Note: the PDK is modified. The flow below ran on ASAP7 with modified .lib files, in which the cells' delays, pin capacitances and power were randomly rescaled. The results are therefore not those of the original ASAP7. The other PDK files (.lef, .gds, wire RC) are unchanged.

## src/rtl/shift_pkg.sv

```systemverilog
// Shared definitions for the shift_reg datapath and its command sequencer:
// control codes, sequencer states and the op legality check.
package shift_pkg;

  localparam logic [2:0] SR_CLR    = 3'b000;
  localparam logic [2:0] SR_LOAD   = 3'b001;
  localparam logic [2:0] SR_ROR    = 3'b010;
  localparam logic [2:0] SR_ROL    = 3'b011;
  localparam logic [2:0] SR_ASR    = 3'b100;
  localparam logic [2:0] SR_LFSR_R = 3'b110;
  localparam logic [2:0] SR_LFSR_L = 3'b111;

  typedef enum logic [1:0] {
    ST_IDLE,
    ST_LOAD,
    ST_SHIFT,
    ST_DONE
  } state_t;

  // 101 has no datapath meaning; 111 exists in shift_reg but the sequencer refuses it.
  function automatic logic op_legal(input logic [2:0] op);
    case (op)
      SR_CLR, SR_LOAD, SR_ROR, SR_ROL, SR_ASR, SR_LFSR_R: op_legal = 1'b1;
      default:                                            op_legal = 1'b0;
    endcase
  endfunction

endpackage

```

## src/rtl/shift_seq_ctrl.sv

```systemverilog
// Command sequencer for shift_reg: accepts (op, data, cnt), loads once, shifts cnt times,
// then presents the final register value until the consumer takes it.
module shift_seq_ctrl
  import shift_pkg::*;
#(
  parameter int WIDTH = 8,
  parameter int CNT_W = 4
) (
  input  logic             clk,
  input  logic             rst,
  input  logic             cmd_valid,
  output logic             cmd_ready,
  input  logic [2:0]       cmd_op,
  input  logic [WIDTH-1:0] cmd_data,
  input  logic [CNT_W-1:0] cmd_cnt,
  output logic             res_valid,
  input  logic             res_ready,
  output logic [WIDTH-1:0] res_data,
  output logic             res_err,
  output logic [2:0]       sr_ctl,
  output logic [WIDTH-1:0] sr_din,
  input  logic [WIDTH-1:0] sr_dout
);

  state_t           state_q, state_d;
  logic [2:0]       op_q;
  logic [WIDTH-1:0] data_q;
  logic [CNT_W-1:0] rem_q;
  logic             err_q;
  logic             cmd_acc;
  logic             res_acc;

  assign cmd_acc = cmd_valid && cmd_ready;
  assign res_acc = res_valid && res_ready;

  always_ff @(posedge clk or posedge rst) begin
    if (rst) state_q <= ST_IDLE;
    else     state_q <= state_d;
  end

  always_comb begin
    state_d = state_q;
    case (state_q)
      ST_IDLE:  if (cmd_acc) state_d = op_legal(cmd_op) ? ST_LOAD : ST_DONE;
      ST_LOAD:  state_d = (op_q == SR_LOAD || rem_q == '0) ? ST_DONE : ST_SHIFT;
      ST_SHIFT: if (rem_q == CNT_W'(1)) state_d = ST_DONE;
      ST_DONE:  if (res_acc) state_d = ST_IDLE;
      default:  state_d = ST_IDLE;
    endcase
  end

  // A clear command always shifts exactly once, so its count is forced to 1 at accept.
  always_ff @(posedge clk or posedge rst) begin
    if (rst) begin
      rem_q <= '0;
      err_q <= 1'b0;
    end else begin
      if (cmd_acc) begin
        rem_q <= (cmd_op == SR_CLR) ? CNT_W'(1) : cmd_cnt;
        err_q <= !op_legal(cmd_op);
      end else if (state_q == ST_SHIFT) begin
        rem_q <= rem_q - CNT_W'(1);
      end
      if (res_acc) err_q <= 1'b0;
    end
  end

  always_ff @(posedge clk) begin
    if (cmd_acc) begin
      op_q   <= cmd_op;
      data_q <= cmd_data;
    end
  end

  // Outside LOAD/SHIFT the register is held by reloading its own output.
  always_comb begin
    cmd_ready = 1'b0;
    res_valid = 1'b0;
    res_err   = 1'b0;
    res_data  = sr_dout;
    sr_ctl    = SR_LOAD;
    sr_din    = sr_dout;
    if (rst) begin
      sr_ctl = SR_CLR;
    end else begin
      case (state_q)
        ST_IDLE:  cmd_ready = 1'b1;
        ST_LOAD:  sr_din = data_q;
        ST_SHIFT: sr_ctl = op_q;
        ST_DONE: begin
          res_valid = 1'b1;
          res_err   = err_q;
        end
        default: ;
      endcase
    end
  end

endmodule

```

## config.mk

```make
export PLATFORM = asap7
export DESIGN_NAME = shift_seq_ctrl
export DESIGN_NICKNAME = d
export VERILOG_FILES = /design/src/rtl/shift_pkg.sv /design/src/rtl/shift_seq_ctrl.sv
export SDC_FILE = /design/constraint.sdc
export NUM_CORES = 1
export LEC_CHECK = 0
export BUFFER_PORTS_ARGS = -buffer_cell BUFx4_ASAP7_75t_R
export CELL_PAD_IN_SITES_DETAIL_PLACEMENT = 1
export CELL_PAD_IN_SITES_GLOBAL_PLACEMENT = 2
export CORE_MARGIN = 1.2
export CORE_UTILIZATION = 29
export CORNER = TC
export DETAILED_ROUTE_END_ITERATION = 7
export PLACE_DENSITY = 0.81
export SYNTH_ARGS = -nofsm -noshare
export SYNTH_HDL_FRONTEND = slang
export SYNTH_SLANG_ARGS = --single-unit
export TC_NLDM_LIB_FILES = /design/modified/asap7sc7p5t_AO_RVT_TT_nldm_211120.lib /design/modified/asap7sc7p5t_INVBUF_RVT_TT_nldm_220122.lib /design/modified/asap7sc7p5t_OA_RVT_TT_nldm_211120.lib /design/modified/asap7sc7p5t_SIMPLE_RVT_TT_nldm_211120.lib /design/modified/asap7sc7p5t_SEQ_RVT_TT_nldm_220123.lib
export TNS_END_PERCENT = 20
```

## constraint.sdc

```tcl
# times in ps, capacitances in fF
create_clock -name clk -period 285 [get_ports clk]
set_input_delay 57 -clock clk [delete_from_list [all_inputs] [get_ports clk]]
set_output_delay 57 -clock clk [all_outputs]
set_load 2 [all_outputs]
```

## asap7_excerpts/config.mk

```make
# From asap7/config.mk (excerpt)
# The design's config.mk overrides what is set with ?=.
export DONT_USE_CELLS          = *x1p*_ASAP7* *xp*_ASAP7*
export DONT_USE_CELLS          += SDF* ICG*
export MIN_ROUTING_LAYER       ?= M2
export MIN_CLK_ROUTING_LAYER   ?= M4
export MAX_ROUTING_LAYER       ?= M7
```

## asap7_excerpts/tech.lef

```lef
# From asap7/lef/asap7_tech_1x_201209.lef (excerpt)
LAYER M1
  TYPE ROUTING ;
  DIRECTION VERTICAL ;
  PITCH 0.036 ;
  WIDTH 0.018 ;
END M1
LAYER M2
  TYPE ROUTING ;
  DIRECTION HORIZONTAL ;
  WIDTH 0.018 ;
  PITCH 0.045 0.036 ;
END M2
LAYER M3
  TYPE ROUTING ;
  DIRECTION VERTICAL ;
  PITCH 0.036 ;
  WIDTH 0.018 ;
END M3
LAYER M4
  TYPE ROUTING ;
  DIRECTION HORIZONTAL ;
  PITCH 0.048 ;
  WIDTH 0.024 ;
END M4
LAYER M5
  TYPE ROUTING ;
  DIRECTION VERTICAL ;
  PITCH 0.048 ;
  WIDTH 0.024 ;
END M5
LAYER M6
  TYPE ROUTING ;
  DIRECTION HORIZONTAL ;
  PITCH 0.064 ;
  WIDTH 0.032 ;
END M6
LAYER M7
  TYPE ROUTING ;
  DIRECTION VERTICAL ;
  PITCH 0.064 ;
  WIDTH 0.032 ;
  TYPE ROUTING ;
  DIRECTION VERTICAL ;
END M7
# From asap7/lef/asap7sc7p5t_28_R_1x_220121a.lef (excerpt)
SITE asap7sc7p5t
  CLASS CORE ;
  SIZE 0.054 BY 0.270 ;
END asap7sc7p5t
```

## asap7_excerpts/setRC.tcl

```tcl
# From asap7/setRC.tcl (excerpt)
# Resistance in kohm and capacitance in fF, per um of wire. Final timing uses extracted values instead.
set_layer_rc -layer M2 -resistance 4.62311E-02 -capacitance 1.84542E-01
set_layer_rc -layer M3 -resistance 3.63251E-02 -capacitance 1.53955E-01
set_layer_rc -layer M4 -resistance 2.03083E-02 -capacitance 1.89434E-01
set_layer_rc -layer M5 -resistance 1.93005E-02 -capacitance 1.71593E-01
set_layer_rc -layer M6 -resistance 1.18619E-02 -capacitance 1.76146E-01
set_layer_rc -layer M7 -resistance 1.25311E-02 -capacitance 1.47030E-01
set_wire_rc -signal -resistance 3.23151E-02 -capacitance 1.73323E-01
set_wire_rc -clock -resistance 5.13971E-02 -capacitance 1.44549E-01
```

## asap7_excerpts/modified/cells.lib

```liberty
/* Modified .lib (not the original ASAP7 values) */
/* Excerpt of the modified library that the flow read. It holds, for a selection of cell families,
   the type with the most instances after synthesis. Some cells of the worst setup path after layout
   are included. Delay tables are given for some arcs of that path, cut to the rows and columns near
   its slews and loads. Of an arc's conditions, only those that set its delay on the path are kept.
   The other tables are samples, cut to their first index points. Units and nominal conditions, the
   same in each file, are given once. Everything else is left out. */
/* /design/modified/asap7sc7p5t_AO_RVT_TT_nldm_211120.lib (modified) */
library (asap7sc7p5t_AO_RVT_TT_nldm_211120) {
  delay_model : table_lookup;
  capacitive_load_unit (1,ff);
  leakage_power_unit : "1pW";
  time_unit : "1ps";
  voltage_unit : "1V";
  input_threshold_pct_fall : 50;
  input_threshold_pct_rise : 50;
  nom_voltage : 0.7;
  output_threshold_pct_fall : 50;
  output_threshold_pct_rise : 50;
  slew_lower_threshold_pct_fall : 10;
  slew_lower_threshold_pct_rise : 10;
  slew_upper_threshold_pct_fall : 90;
  slew_upper_threshold_pct_rise : 90;
  lu_table_template (delay_template_7x7_x1) {
    variable_1 : input_net_transition;
    variable_2 : total_output_net_capacitance;
  }
  power_lut_template (power_template_7x7_x1) {
    variable_1 : input_transition_time;
    variable_2 : total_output_net_capacitance;
  }
  cell (AO21x1_ASAP7_75t_R) {
    area : 0.08748;
    leakage_power () {
      value : 150.453;
    }
    pin (Y) {
      direction : output;
      function : "(A1 * A2) + (B)";
      max_capacitance : 46.08;
      timing () {
        related_pin : "B";
        timing_sense : positive_unate;
        timing_type : combinational;
        when : "(!A1 * A2)";
        cell_fall (delay_template_7x7_x1) {
          index_1 ("20, 40");
          index_2 ("0.72, 1.44");
          values ( \
            "22.8942, 25.7132", \
            "26.9158, 29.8298" \
          );
        }
      }
      internal_power () {
        related_pin : "B";
        when : "(!A1 * !A2)";
        rise_power (power_template_7x7_x1) {
          index_1 ("5, 10, 20");
          index_2 ("0.72, 1.44");
          values ( \
            "0.0849005, 0.0883058", \
            "0.0814061, 0.0846191", \
            "0.0779822, 0.0806901" \
          );
        }
      }
    }
    pin (A1) {
      direction : input;
      capacitance : 0.594947;
    }
    pin (A2) {
      direction : input;
      capacitance : 0.609921;
    }
    pin (B) {
      direction : input;
      capacitance : 0.610689;
    }
  }
}
/* /design/modified/asap7sc7p5t_INVBUF_RVT_TT_nldm_220122.lib (modified) */
library (asap7sc7p5t_INVBUF_RVT_TT_nldm_211120) {
  lu_table_template (delay_template_7x7_x1) {
    variable_1 : input_net_transition;
    variable_2 : total_output_net_capacitance;
  }
  cell (BUFx2_ASAP7_75t_R) {
    area : 0.0729;
    leakage_power () {
      value : 141.883;
    }
    pin (Y) {
      direction : output;
      function : "A";
      max_capacitance : 92.16;
    }
    pin (A) {
      direction : input;
      capacitance : 0.400709;
    }
  }
  cell (BUFx6f_ASAP7_75t_R) {
    area : 0.1458;
    pin (Y) {
      direction : output;
      function : "A";
      max_capacitance : 184.32;
      timing () {
        related_pin : "A";
        timing_sense : positive_unate;
        timing_type : combinational;
        cell_rise (delay_template_7x7_x1) {
          index_1 ("5, 10, 20");
          index_2 ("11.52, 23.04");
          values ( \
            "20.722, 28.4309", \
            "22.4021, 30.1104", \
            "25.5819, 33.2832" \
          );
        }
        cell_fall (delay_template_7x7_x1) {
          index_1 ("5, 10, 20");
          index_2 ("2.88, 5.76");
          values ( \
            "15.3801, 17.5612", \
            "17.1552, 19.3381", \
            "20.6226, 22.7745" \
          );
        }
      }
    }
    pin (A) {
      direction : input;
      capacitance : 0.902153;
    }
  }
  cell (INVx1_ASAP7_75t_R) {
    area : 0.04374;
    leakage_power () {
      value : 68.5528;
    }
    pin (Y) {
      direction : output;
      function : "!A";
      max_capacitance : 46.08;
    }
    pin (A) {
      direction : input;
      capacitance : 0.570334;
    }
  }
  cell (INVx2_ASAP7_75t_R) {
    area : 0.05832;
    pin (Y) {
      direction : output;
      function : "!A";
      max_capacitance : 92.16;
      timing () {
        related_pin : "A";
        timing_sense : negative_unate;
        timing_type : combinational;
        cell_rise (delay_template_7x7_x1) {
          index_1 ("40, 80");
          index_2 ("1.44, 2.88, 5.76");
          values ( \
            "18.8835, 25.506, 35.3202", \
            "25.4316, 34.5981, 48.3874" \
          );
        }
      }
    }
    pin (A) {
      direction : input;
      capacitance : 1.09739;
    }
  }
}
/* /design/modified/asap7sc7p5t_OA_RVT_TT_nldm_211120.lib (modified) */
library (asap7sc7p5t_OA_RVT_TT_nldm_211120) {
  lu_table_template (delay_template_7x7_x1) {
    variable_1 : input_net_transition;
    variable_2 : total_output_net_capacitance;
  }
  cell (OA211x2_ASAP7_75t_R) {
    area : 0.11664;
    leakage_power () {
      value : 122.003;
    }
    pin (Y) {
      direction : output;
      function : "(A1 * B * C) + (A2 * B * C)";
      max_capacitance : 92.16;
      timing () {
        related_pin : "A1";
        timing_sense : positive_unate;
        timing_type : combinational;
        cell_rise (delay_template_7x7_x1) {
          index_1 ("5, 10");
          index_2 ("1.44, 2.88, 5.76");
          values ( \
            "29.6961, 34.4221, 42.3126", \
            "31.2866, 36.0185, 43.8997" \
          );
        }
      }
    }
    pin (A1) {
      direction : input;
      capacitance : 0.458806;
    }
    pin (A2) {
      direction : input;
      capacitance : 0.485894;
    }
    pin (B) {
      direction : input;
      capacitance : 0.370183;
    }
    pin (C) {
      direction : input;
      capacitance : 0.380187;
    }
  }
}
/* /design/modified/asap7sc7p5t_SIMPLE_RVT_TT_nldm_211120.lib (modified) */
library (asap7sc7p5t_SIMPLE_RVT_TT_nldm_211120) {
  lu_table_template (delay_template_7x7_x1) {
    variable_1 : input_net_transition;
    variable_2 : total_output_net_capacitance;
  }
  power_lut_template (power_template_7x7_x1) {
    variable_1 : input_transition_time;
    variable_2 : total_output_net_capacitance;
  }
  cell (AND4x1_ASAP7_75t_R) {
    area : 0.10206;
    leakage_power () {
      value : 106.868;
    }
    pin (Y) {
      direction : output;
      function : "(A * B * C * D)";
      max_capacitance : 46.08;
      timing () {
        related_pin : "A";
        timing_sense : positive_unate;
        timing_type : combinational;
        cell_rise (delay_template_7x7_x1) {
          index_1 ("5, 10");
          index_2 ("0.72, 1.44, 2.88");
          values ( \
            "26.9445, 31.1649, 38.3066", \
            "28.0994, 32.3558, 39.4449" \
          );
        }
      }
    }
    pin (A) {
      direction : input;
      capacitance : 0.499481;
    }
    pin (B) {
      direction : input;
      capacitance : 0.464118;
    }
    pin (C) {
      direction : input;
      capacitance : 0.461415;
    }
    pin (D) {
      direction : input;
      capacitance : 0.476934;
    }
  }
  cell (NAND2x2_ASAP7_75t_R) {
    area : 0.1458;
    leakage_power () {
      value : 237.212;
    }
    pin (Y) {
      direction : output;
      function : "(!A) + (!B)";
      max_capacitance : 92.16;
      timing () {
        related_pin : "A";
        timing_sense : negative_unate;
        timing_type : combinational;
        cell_rise (delay_template_7x7_x1) {
          index_1 ("5, 10");
          index_2 ("1.44, 2.88, 5.76");
          values ( \
            "11.9573, 15.4792, 22.109", \
            "13.9217, 17.3956, 24.2324" \
          );
        }
      }
    }
    pin (A) {
      direction : input;
      capacitance : 1.97971;
    }
    pin (B) {
      direction : input;
      capacitance : 2.10071;
    }
  }
  cell (NOR2x1_ASAP7_75t_R) {
    area : 0.08748;
    leakage_power () {
      value : 91.0897;
    }
    pin (Y) {
      direction : output;
      function : "(!A * !B)";
      max_capacitance : 46.08;
      internal_power () {
        related_pin : "B";
        rise_power (power_template_7x7_x1) {
          index_1 ("5, 10, 20");
          index_2 ("0.72, 1.44, 2.88");
          values ( \
            "0.125445, 0.127903, 0.12967", \
            "0.121468, 0.12525, 0.1263", \
            "0.118737, 0.120753, 0.122992" \
          );
        }
      }
    }
    pin (A) {
      direction : input;
      capacitance : 0.710966;
    }
    pin (B) {
      direction : input;
      capacitance : 0.722198;
    }
  }
  cell (NOR2x2_ASAP7_75t_R) {
    area : 0.1458;
    pin (Y) {
      direction : output;
      function : "(!A * !B)";
      max_capacitance : 92.16;
      timing () {
        related_pin : "B";
        timing_sense : negative_unate;
        timing_type : combinational;
        cell_fall (delay_template_7x7_x1) {
          index_1 ("10, 20, 40, 80");
          index_2 ("1.44, 2.88");
          values ( \
            "13.6694, 17.3281", \
            "17.5877, 22.268", \
            "22.973, 29.4148", \
            "30.3307, 38.955" \
          );
        }
      }
    }
    pin (A) {
      direction : input;
      capacitance : 1.37086;
    }
    pin (B) {
      direction : input;
      capacitance : 1.45609;
    }
  }
  cell (OR3x1_ASAP7_75t_R) {
    area : 0.08748;
    leakage_power () {
      value : 111.629;
    }
    pin (Y) {
      direction : output;
      function : "(A) + (B) + (C)";
      max_capacitance : 46.08;
      timing () {
        related_pin : "A";
        timing_sense : positive_unate;
        timing_type : combinational;
        cell_rise (delay_template_7x7_x1) {
          index_1 ("10, 20, 40");
          index_2 ("1.44, 2.88");
          values ( \
            "15.8707, 20.9966", \
            "18.4072, 23.5388", \
            "21.8009, 26.953" \
          );
        }
      }
    }
    pin (A) {
      direction : input;
      capacitance : 0.556018;
    }
    pin (B) {
      direction : input;
      capacitance : 0.519878;
    }
    pin (C) {
      direction : input;
      capacitance : 0.520147;
    }
  }
  cell (TIEHIx1_ASAP7_75t_R) {
    area : 0.04374;
    leakage_power () {
      value : 0.771613;
    }
    pin (H) {
      direction : output;
      function : "1";
    }
  }
  cell (XNOR2x2_ASAP7_75t_R) {
    area : 0.16038;
    leakage_power () {
      value : 283.844;
    }
    pin (Y) {
      direction : output;
      function : "(A * B) + (!A * !B)";
      max_capacitance : 92.16;
      timing () {
        related_pin : "A";
        timing_sense : positive_unate;
        timing_type : combinational;
        when : "B";
        cell_rise (delay_template_7x7_x1) {
          index_1 ("5, 10, 20");
          index_2 ("1.44, 2.88, 5.76");
          values ( \
            "19.4394, 22.72, 28.354", \
            "20.4643, 23.7446, 29.3796", \
            "22.46, 25.7294, 31.3435" \
          );
        }
      }
    }
    pin (A) {
      direction : input;
      capacitance : 0.690585;
    }
    pin (B) {
      direction : input;
      capacitance : 0.667647;
    }
  }
}
/* /design/modified/asap7sc7p5t_SEQ_RVT_TT_nldm_220123.lib (modified) */
library (asap7sc7p5t_SEQ_RVT_TT_nldm_220123) {
  lu_table_template (delay_template_7x7) {
    variable_1 : input_net_transition;
    variable_2 : total_output_net_capacitance;
  }
  power_lut_template (passive_power_template_7x1) {
    variable_1 : input_transition_time;
  }
  cell (DFFASRHQNx1_ASAP7_75t_R) {
    area : 0.37908;
    pin (QN) {
      direction : output;
      function : "IQN";
      max_capacitance : 46.08;
      timing () {
        related_pin : "CLK";
        timing_sense : non_unate;
        timing_type : rising_edge;
        cell_fall (delay_template_7x7) {
          index_1 ("10, 20, 40");
          index_2 ("0.72, 1.44, 2.88, 5.76");
          values ( \
            "76.1792, 84.3996, 97.213, 116.148", \
            "80.9131, 89.1358, 101.952, 120.89", \
            "88.8909, 97.1235, 109.943, 128.887" \
          );
        }
      }
    }
    pin (CLK) {
      direction : input;
      capacitance : 0.407351;
    }
    pin (D) {
      direction : input;
      capacitance : 0.494278;
    }
    pin (RESETN) {
      direction : input;
      capacitance : 0.651015;
    }
    pin (SETN) {
      direction : input;
      capacitance : 0.949916;
    }
    ff (IQN,IQNN) {
      clear : "!SETN";
      clocked_on : "CLK";
      next_state : "!D";
      preset : "!RESETN";
    }
  }
  cell (DFFHQNx1_ASAP7_75t_R) {
    area : 0.2916;
    leakage_power () {
      value : 163.113;
    }
    pin (QN) {
      direction : output;
      function : "IQN";
      max_capacitance : 46.08;
    }
    pin (CLK) {
      direction : input;
      capacitance : 0.417768;
      internal_power () {
        when : "(!D * !QN)";
        fall_power (passive_power_template_7x1) {
          index_1 ("5, 10");
          values ( \
            "0.384471, 0.382171" \
          );
        }
      }
    }
    pin (D) {
      direction : input;
      capacitance : 0.491763;
    }
    ff (IQN,IQNN) {
      clocked_on : "CLK";
      next_state : "!D";
    }
  }
}
```

# results with the modified .lib
# Cells and area after synthesis, for the excerpt's cell types
[synth_cell_usage]
columns = ["cell", "count", "total_area_um2"]
rows = [
  ["AO21x1", 26, 2.274],
  ["NOR2x1", 21, 1.837],
  ["DFFHQNx1", 11, 3.208],
  ["INVx1", 11, 0.481],
  ["BUFx2", 10, 0.729],
  ["OR3x1", 9, 0.787],
  ["DFFASRHQNx1", 7, 2.654],
  ["BUFx6f", 5, 0.729],
  ["AND4x1", 5, 0.510],
  ["OA211x2", 4, 0.467],
  ["XNOR2x2", 1, 0.160],
  ["NAND2x2", 1, 0.146],
  ["INVx2", 1, 0.058],
  ["TIEHIx1", 1, 0.044],
  ["types not in the excerpt (11)", 19, 2.027],
  ["all cells", 132, 16.111],
]

# Worst setup path after layout, arc by arc
# With extracted wires. A load is pins plus wire; the timer also models wire resistance, so a delay can differ from the table's value at that load.
[layout_path_start]
path_kind = "register to output"
launch_clock_arrival_ps = 42.3
[layout_arcs]
columns = ["cell", "pins", "edge_in_out", "input_wire_delay_ps", "in_slew_ps", "load_cap_fF", "cell_delay_ps", "t_out_ps"]
rows = [
  ["DFFASRHQNx1", "CLK->QN", "rise->fall", 0.0, 29.7, 1.70, 95.2, 137.5],
  ["INVx2", "A->Y", "fall->rise", 0.1, 42.1, 1.13, 17.7, 155.4],
  ["OR3x1", "A->Y", "rise->rise", 0.1, 19.4, 1.56, 18.6, 174.1],
  ["BUFx6f", "A->Y", "rise->rise", 0.1, 15.5, 12.87, 24.4, 198.6],
  ["NOR2x2", "B->Y", "rise->fall", 1.8, 24.1, 0.68, 16.0, 216.4],
  ["AO21x1", "B->Y", "fall->fall", 0.1, 23.6, 1.14, 25.2, 241.7],
  ["BUFx6f", "A->Y", "fall->fall", 0.1, 11.9, 2.36, 17.3, 259.1],
]
[layout_path_end]
arrival_ps = 259.4
required_time_ps = 228.0
setup_slack_ps = -31.4

# results with the modified .lib
==> results.md <==
Status:
- The run finished, with violations left.
- The final reports fail on negative setup slack.

STA:
- The number of failing setup endpoints in the final timing report is 20.
- Subtracting the final worst setup slack from the clock period gives 316.4 ps.
- Setup repair after global routing could not meet its margin everywhere.
- The final critical path takes up 111.0% of the cycle.
- The slew at the pin closest to its max-slew limit is between 60 and 70 ps.
- Headroom to the max-slew limit came out at 79.42%.
- The worst clock skew is 3.891 ps.
- The final hold violation count is 0.
- The number of pins with negative max-slew slack in the final report is 0.
- For the final routed database, the setup TNS stands at -340.4 ps.
- The peak clock frequency supported by timing is 3.160 GHz.
- Across all setup checks in the final design, the least slack found is -31.44 ps.

Logic synthesis:
- The count of cell types in the netlist is 25.
- Yosys attributes the largest share of cell area to DFFHQNx1_ASAP7_75t_R 20%, DFFASRHQNx1_ASAP7_75t_R 16%, AO21x1_ASAP7_75t_R 14%.
- The number of standard cells after synthesis is ~130.
- The top cell type by area accounts for 19.91% of the synthesized area.
- The cell area after synthesis is 16.11 µm².
- The cell type with the highest aggregate area in the netlist is DFFHQNx1_ASAP7_75t_R.
- Averaged over all synthesized cells, the footprint is between 0.1 and 0.15 µm².
- The share of the yosys chip area belonging to registers is 36.38%.
- The synthesis-stage register bit count is 18.
- For this run, the number of Yosys warnings is 1.

Route:
- The routed length on M2 is 134 µm.
- In the routed layout, each cell is associated on average with a via count of 5.446.
- Detailed routing placed a total of roughly 25 µm of wire on M4.
- The number of remaining DRC errors is 0.
- After detailed routing, the average wire length per cell comes to roughly 1.7 µm.
- The total vias in the final route is 1307.
- The wire length reported by the detailed router is 410 µm.
- The M3 layer wire length in the routed design is 218 µm.
- The length of the first detailed-routing pass in iterations is 2.
- The number of nets with antenna violations after detailed routing is 0.
- The number of DRC violations after detailed-routing iteration 0 is 13.

Die:
- The die outline width is 9.853 µm.
- The initial core utilization is 29.87%.
- The area of the die is 97.08 µm².
- The core region area is 53.93 µm².
- The number of top-level design ports is 49.
- The floorplan has 27 rows.
- The floorplan die height is 9.853 µm.

Finish:
- In the layout the commonest cells are 35 x BUFx4_ASAP7_75t_R, 26 x AO21x1_ASAP7_75t_R, 17 x BUFx6f_ASAP7_75t_R, 13 x NOR2x1_ASAP7_75t_R, 11 x DFFHQNx1_ASAP7_75t_R.
- Cells fill 44.47% of the core in the end.
- The final layout contains 214 nets.
- The share of post-route cells with drive strength above 1 is between 50% and 60%.
- The number of inserted filler cells in the final layout is between 300 and 400.
- The number of antenna diodes is 0.
- The area growth from synthesis to layout is 48.87%.
- Leaving out fill and tap cells, the most frequent cell in the layout is BUFx4_ASAP7_75t_R.

Setup path:
- STA classifies the critical path startpoint as a flop.
- Of all nets on the critical path, the largest fanout is 8.
- The cell depth of the worst setup path is 6.
- The number of cells on the worst reg-to-reg path is 8.
- The largest individual stage delay along the critical path comes from the cell DFFASRHQNx1_ASAP7_75t_R.
- Data on the critical path is required at its endpoint by 228 ps.
- By instance count, the cell type seen most on the critical path is BUFx6f_ASAP7_75t_R.
- For the worst setup path, the data arrival time is 259 ps.
- The signal on the critical path passes through INVx2 > OR3x1 > BUFx6f > NOR2x2 > AO21x1 > BUFx6f.
- In this design, the stage delay of the slowest critical-path cell is roughly 95 ps.
- The worst setup path is of the flop to primary output kind.
- The critical path buffer and inverter count is 3.
- The family of cells with the greatest summed delay on the critical path is flip-flops.
- The critical path capture point type is a primary output.

Power:
- The analysis attributes to cell leakage a power of 22.49 nW.
- Dividing total power by cell area gives a power density of 15430 nW/µm².
- The net switching power is roughly 0.00015 W.
- IR analysis of the VDD net gives a maximum drop of 0.002265 V.
- The share of total power dissipated in the clock network is 8.9%.
- The internal power is 0.0002215 W.
- The share of total power dissipated in sequential elements is 35.0%.
- The switching part of the total power is 40.14%.
- The logic gate share of total power is between 50% and 60%.

Place:
- The sum of net half-perimeters after detailed placement is 322.7 µm.
- The congestion estimate from routability-driven global placement came to 0.5023.
- The count of buffers added on input and output ports is 48.

Global route:
- Global routing consumed, over all layers together, between 5 and 6% of the routing resources.
- Summed over all layers, the global routing overflow is 0.
- The first global-routing pass estimated 633 µm of wire.
- Entering global routing, the biggest net connects 11 pins.
- The via count of the first global-routing pass came to 1373.

Clocking:
- The CTS tree is done.
- The clock sink count is 18.
- Clock-pin slew was measured on the worst setup and hold paths at 30 ps.
- In this run, CTS created clock tree buffers numbering 3.
- The hold-fix buffer count after cts is 0.
- The largest buffer count on any clock path is 2.
- CTS built an H-tree with a depth of 1.
- For the worst-skew pair, the clock arrives at the later sink with an insertion delay of 42 ps.
- The clock tree root driver cell is BUFx2_ASAP7_75t_R.

Flow run:
- Max-cap violations in this run came to 0.

Hold path:
- The tightest min-delay check is of the input pin to asynchronous set/reset pin type.
[state kept, by name, summed over array words and instances (netlist names)]
register and cells:
data_q 8, err_q 1, op_q 3, rem_q 4, state_q 2
[per-layer routing]
metal | vias up | GRT usage [%] | share of wire (%)
M1 | 528 | - | -
M2 | 667 | 9.266 | 33
M3 | 68 | 11.05 | 53
M4 | 40 | 1.821 | 6.1
M5 | 4 | 2.925 | 7.3
M6 | 0 | 0 | 0
M7 | - | 0 | 0
[power groups by stage]
stage	sequential [W]	combinational (W)	clock [W]
global route	0.000132	0.000219	0.0000366
global placement	0.000126	0.000176	0
finish	0.000130	0.000208	0.0000329
floorplan	0.000122	0.000154	0
detailed placement	0.000127	0.000179	0
CTS	0.000129	0.000193	0.0000342
[layout make-up]
class	instances	area, µm²	share of cell area [%]
flip-flops and latches	18	5.861	24.44
tie cells	7	0.3062	1.277
repair buffers	63	7.115	29.67
well taps	54	1.575	6.565
clock buffers	4	0.3353	1.398
inverters	13	0.7144	2.979
multi-input cells	81	8.077	33.68
[timing repair]
item                                   in CTS  in global routing
pin swaps                                   2                  2
gates resized for setup                    31                 10
endpoints found under the hold margin       0                  0
setup buffers                               1                  5
gates cloned                                1                  0
setup endpoints to repair                  14                 14
[synth_stat cells]
cell type                number
AND2x2_ASAP7_75t_R            2
AND3x1_ASAP7_75t_R            2
AND4x1_ASAP7_75t_R            5
AND5x1_ASAP7_75t_R            1
AO21x1_ASAP7_75t_R           26
AOI21x1_ASAP7_75t_R           1
BUFx12f_ASAP7_75t_R           1
BUFx2_ASAP7_75t_R            10
BUFx3_ASAP7_75t_R             3
BUFx6f_ASAP7_75t_R            5
DFFASRHQNx1_ASAP7_75t_R       7
DFFHQNx1_ASAP7_75t_R         11
INVx1_ASAP7_75t_R            11
INVx2_ASAP7_75t_R             1
INVx8_ASAP7_75t_R             1
NAND2x1_ASAP7_75t_R           1
NAND2x2_ASAP7_75t_R           1
NOR2x1_ASAP7_75t_R           21
OA211x2_ASAP7_75t_R           4
OA21x2_ASAP7_75t_R            4
OR2x2_ASAP7_75t_R             2
OR3x1_ASAP7_75t_R             9
OR4x1_ASAP7_75t_R             1
TIEHIx1_ASAP7_75t_R           1
XNOR2x2_ASAP7_75t_R           1
[path summary, 6_finish.rpt]
check | from | to | slack (ps)
max | state_q[1] | sr_din[1] | -31
min | rst | err_q | 13
max in group asynchronous | rst | rem_q[3] | 252
min reg2reg | data_q[0] | data_q[0] | 100
min in group clk | cmd_data[5] | data_q[5] | 29
max reg2reg | state_q[0] | data_q[7] | -4
[metrics by stage]
step | instance area [µm²] | setup WS, ps | instances | hold WS (ps) | total power, W
floorplan | 16.37 | 5.792 | 138 | 48.32 | 0.0002756
global placement | 21.80 | 22.84 | 229 | 67.41 | 0.0003014
detailed placement | 21.80 | 18.08 | 229 | 67.72 | 0.0003061
CTS | 23.30 | -35.70 | 235 | 10.67 | 0.0003569
global route | 23.98 | -44.92 | 240 | 9.351 | 0.0003883
finish | 23.98 | -31.44 | 240 | 12.80 | 0.0003700
[kinds of logic (layout without fill, tap and decap cells)]
group                  Yosys count  in the layout  synth area share (%)
AND/OR/NAND/NOR                 45             45                 25.52
AO/OA/AOI/OAI                   35             35                 20.27
buffers and inverters           32             80                 16.56
flip-flops                      18             18                 36.38
other                            1              7                0.2715
XOR/XNOR                         1              1                0.9955
Power figures use the tool's default switching activity.
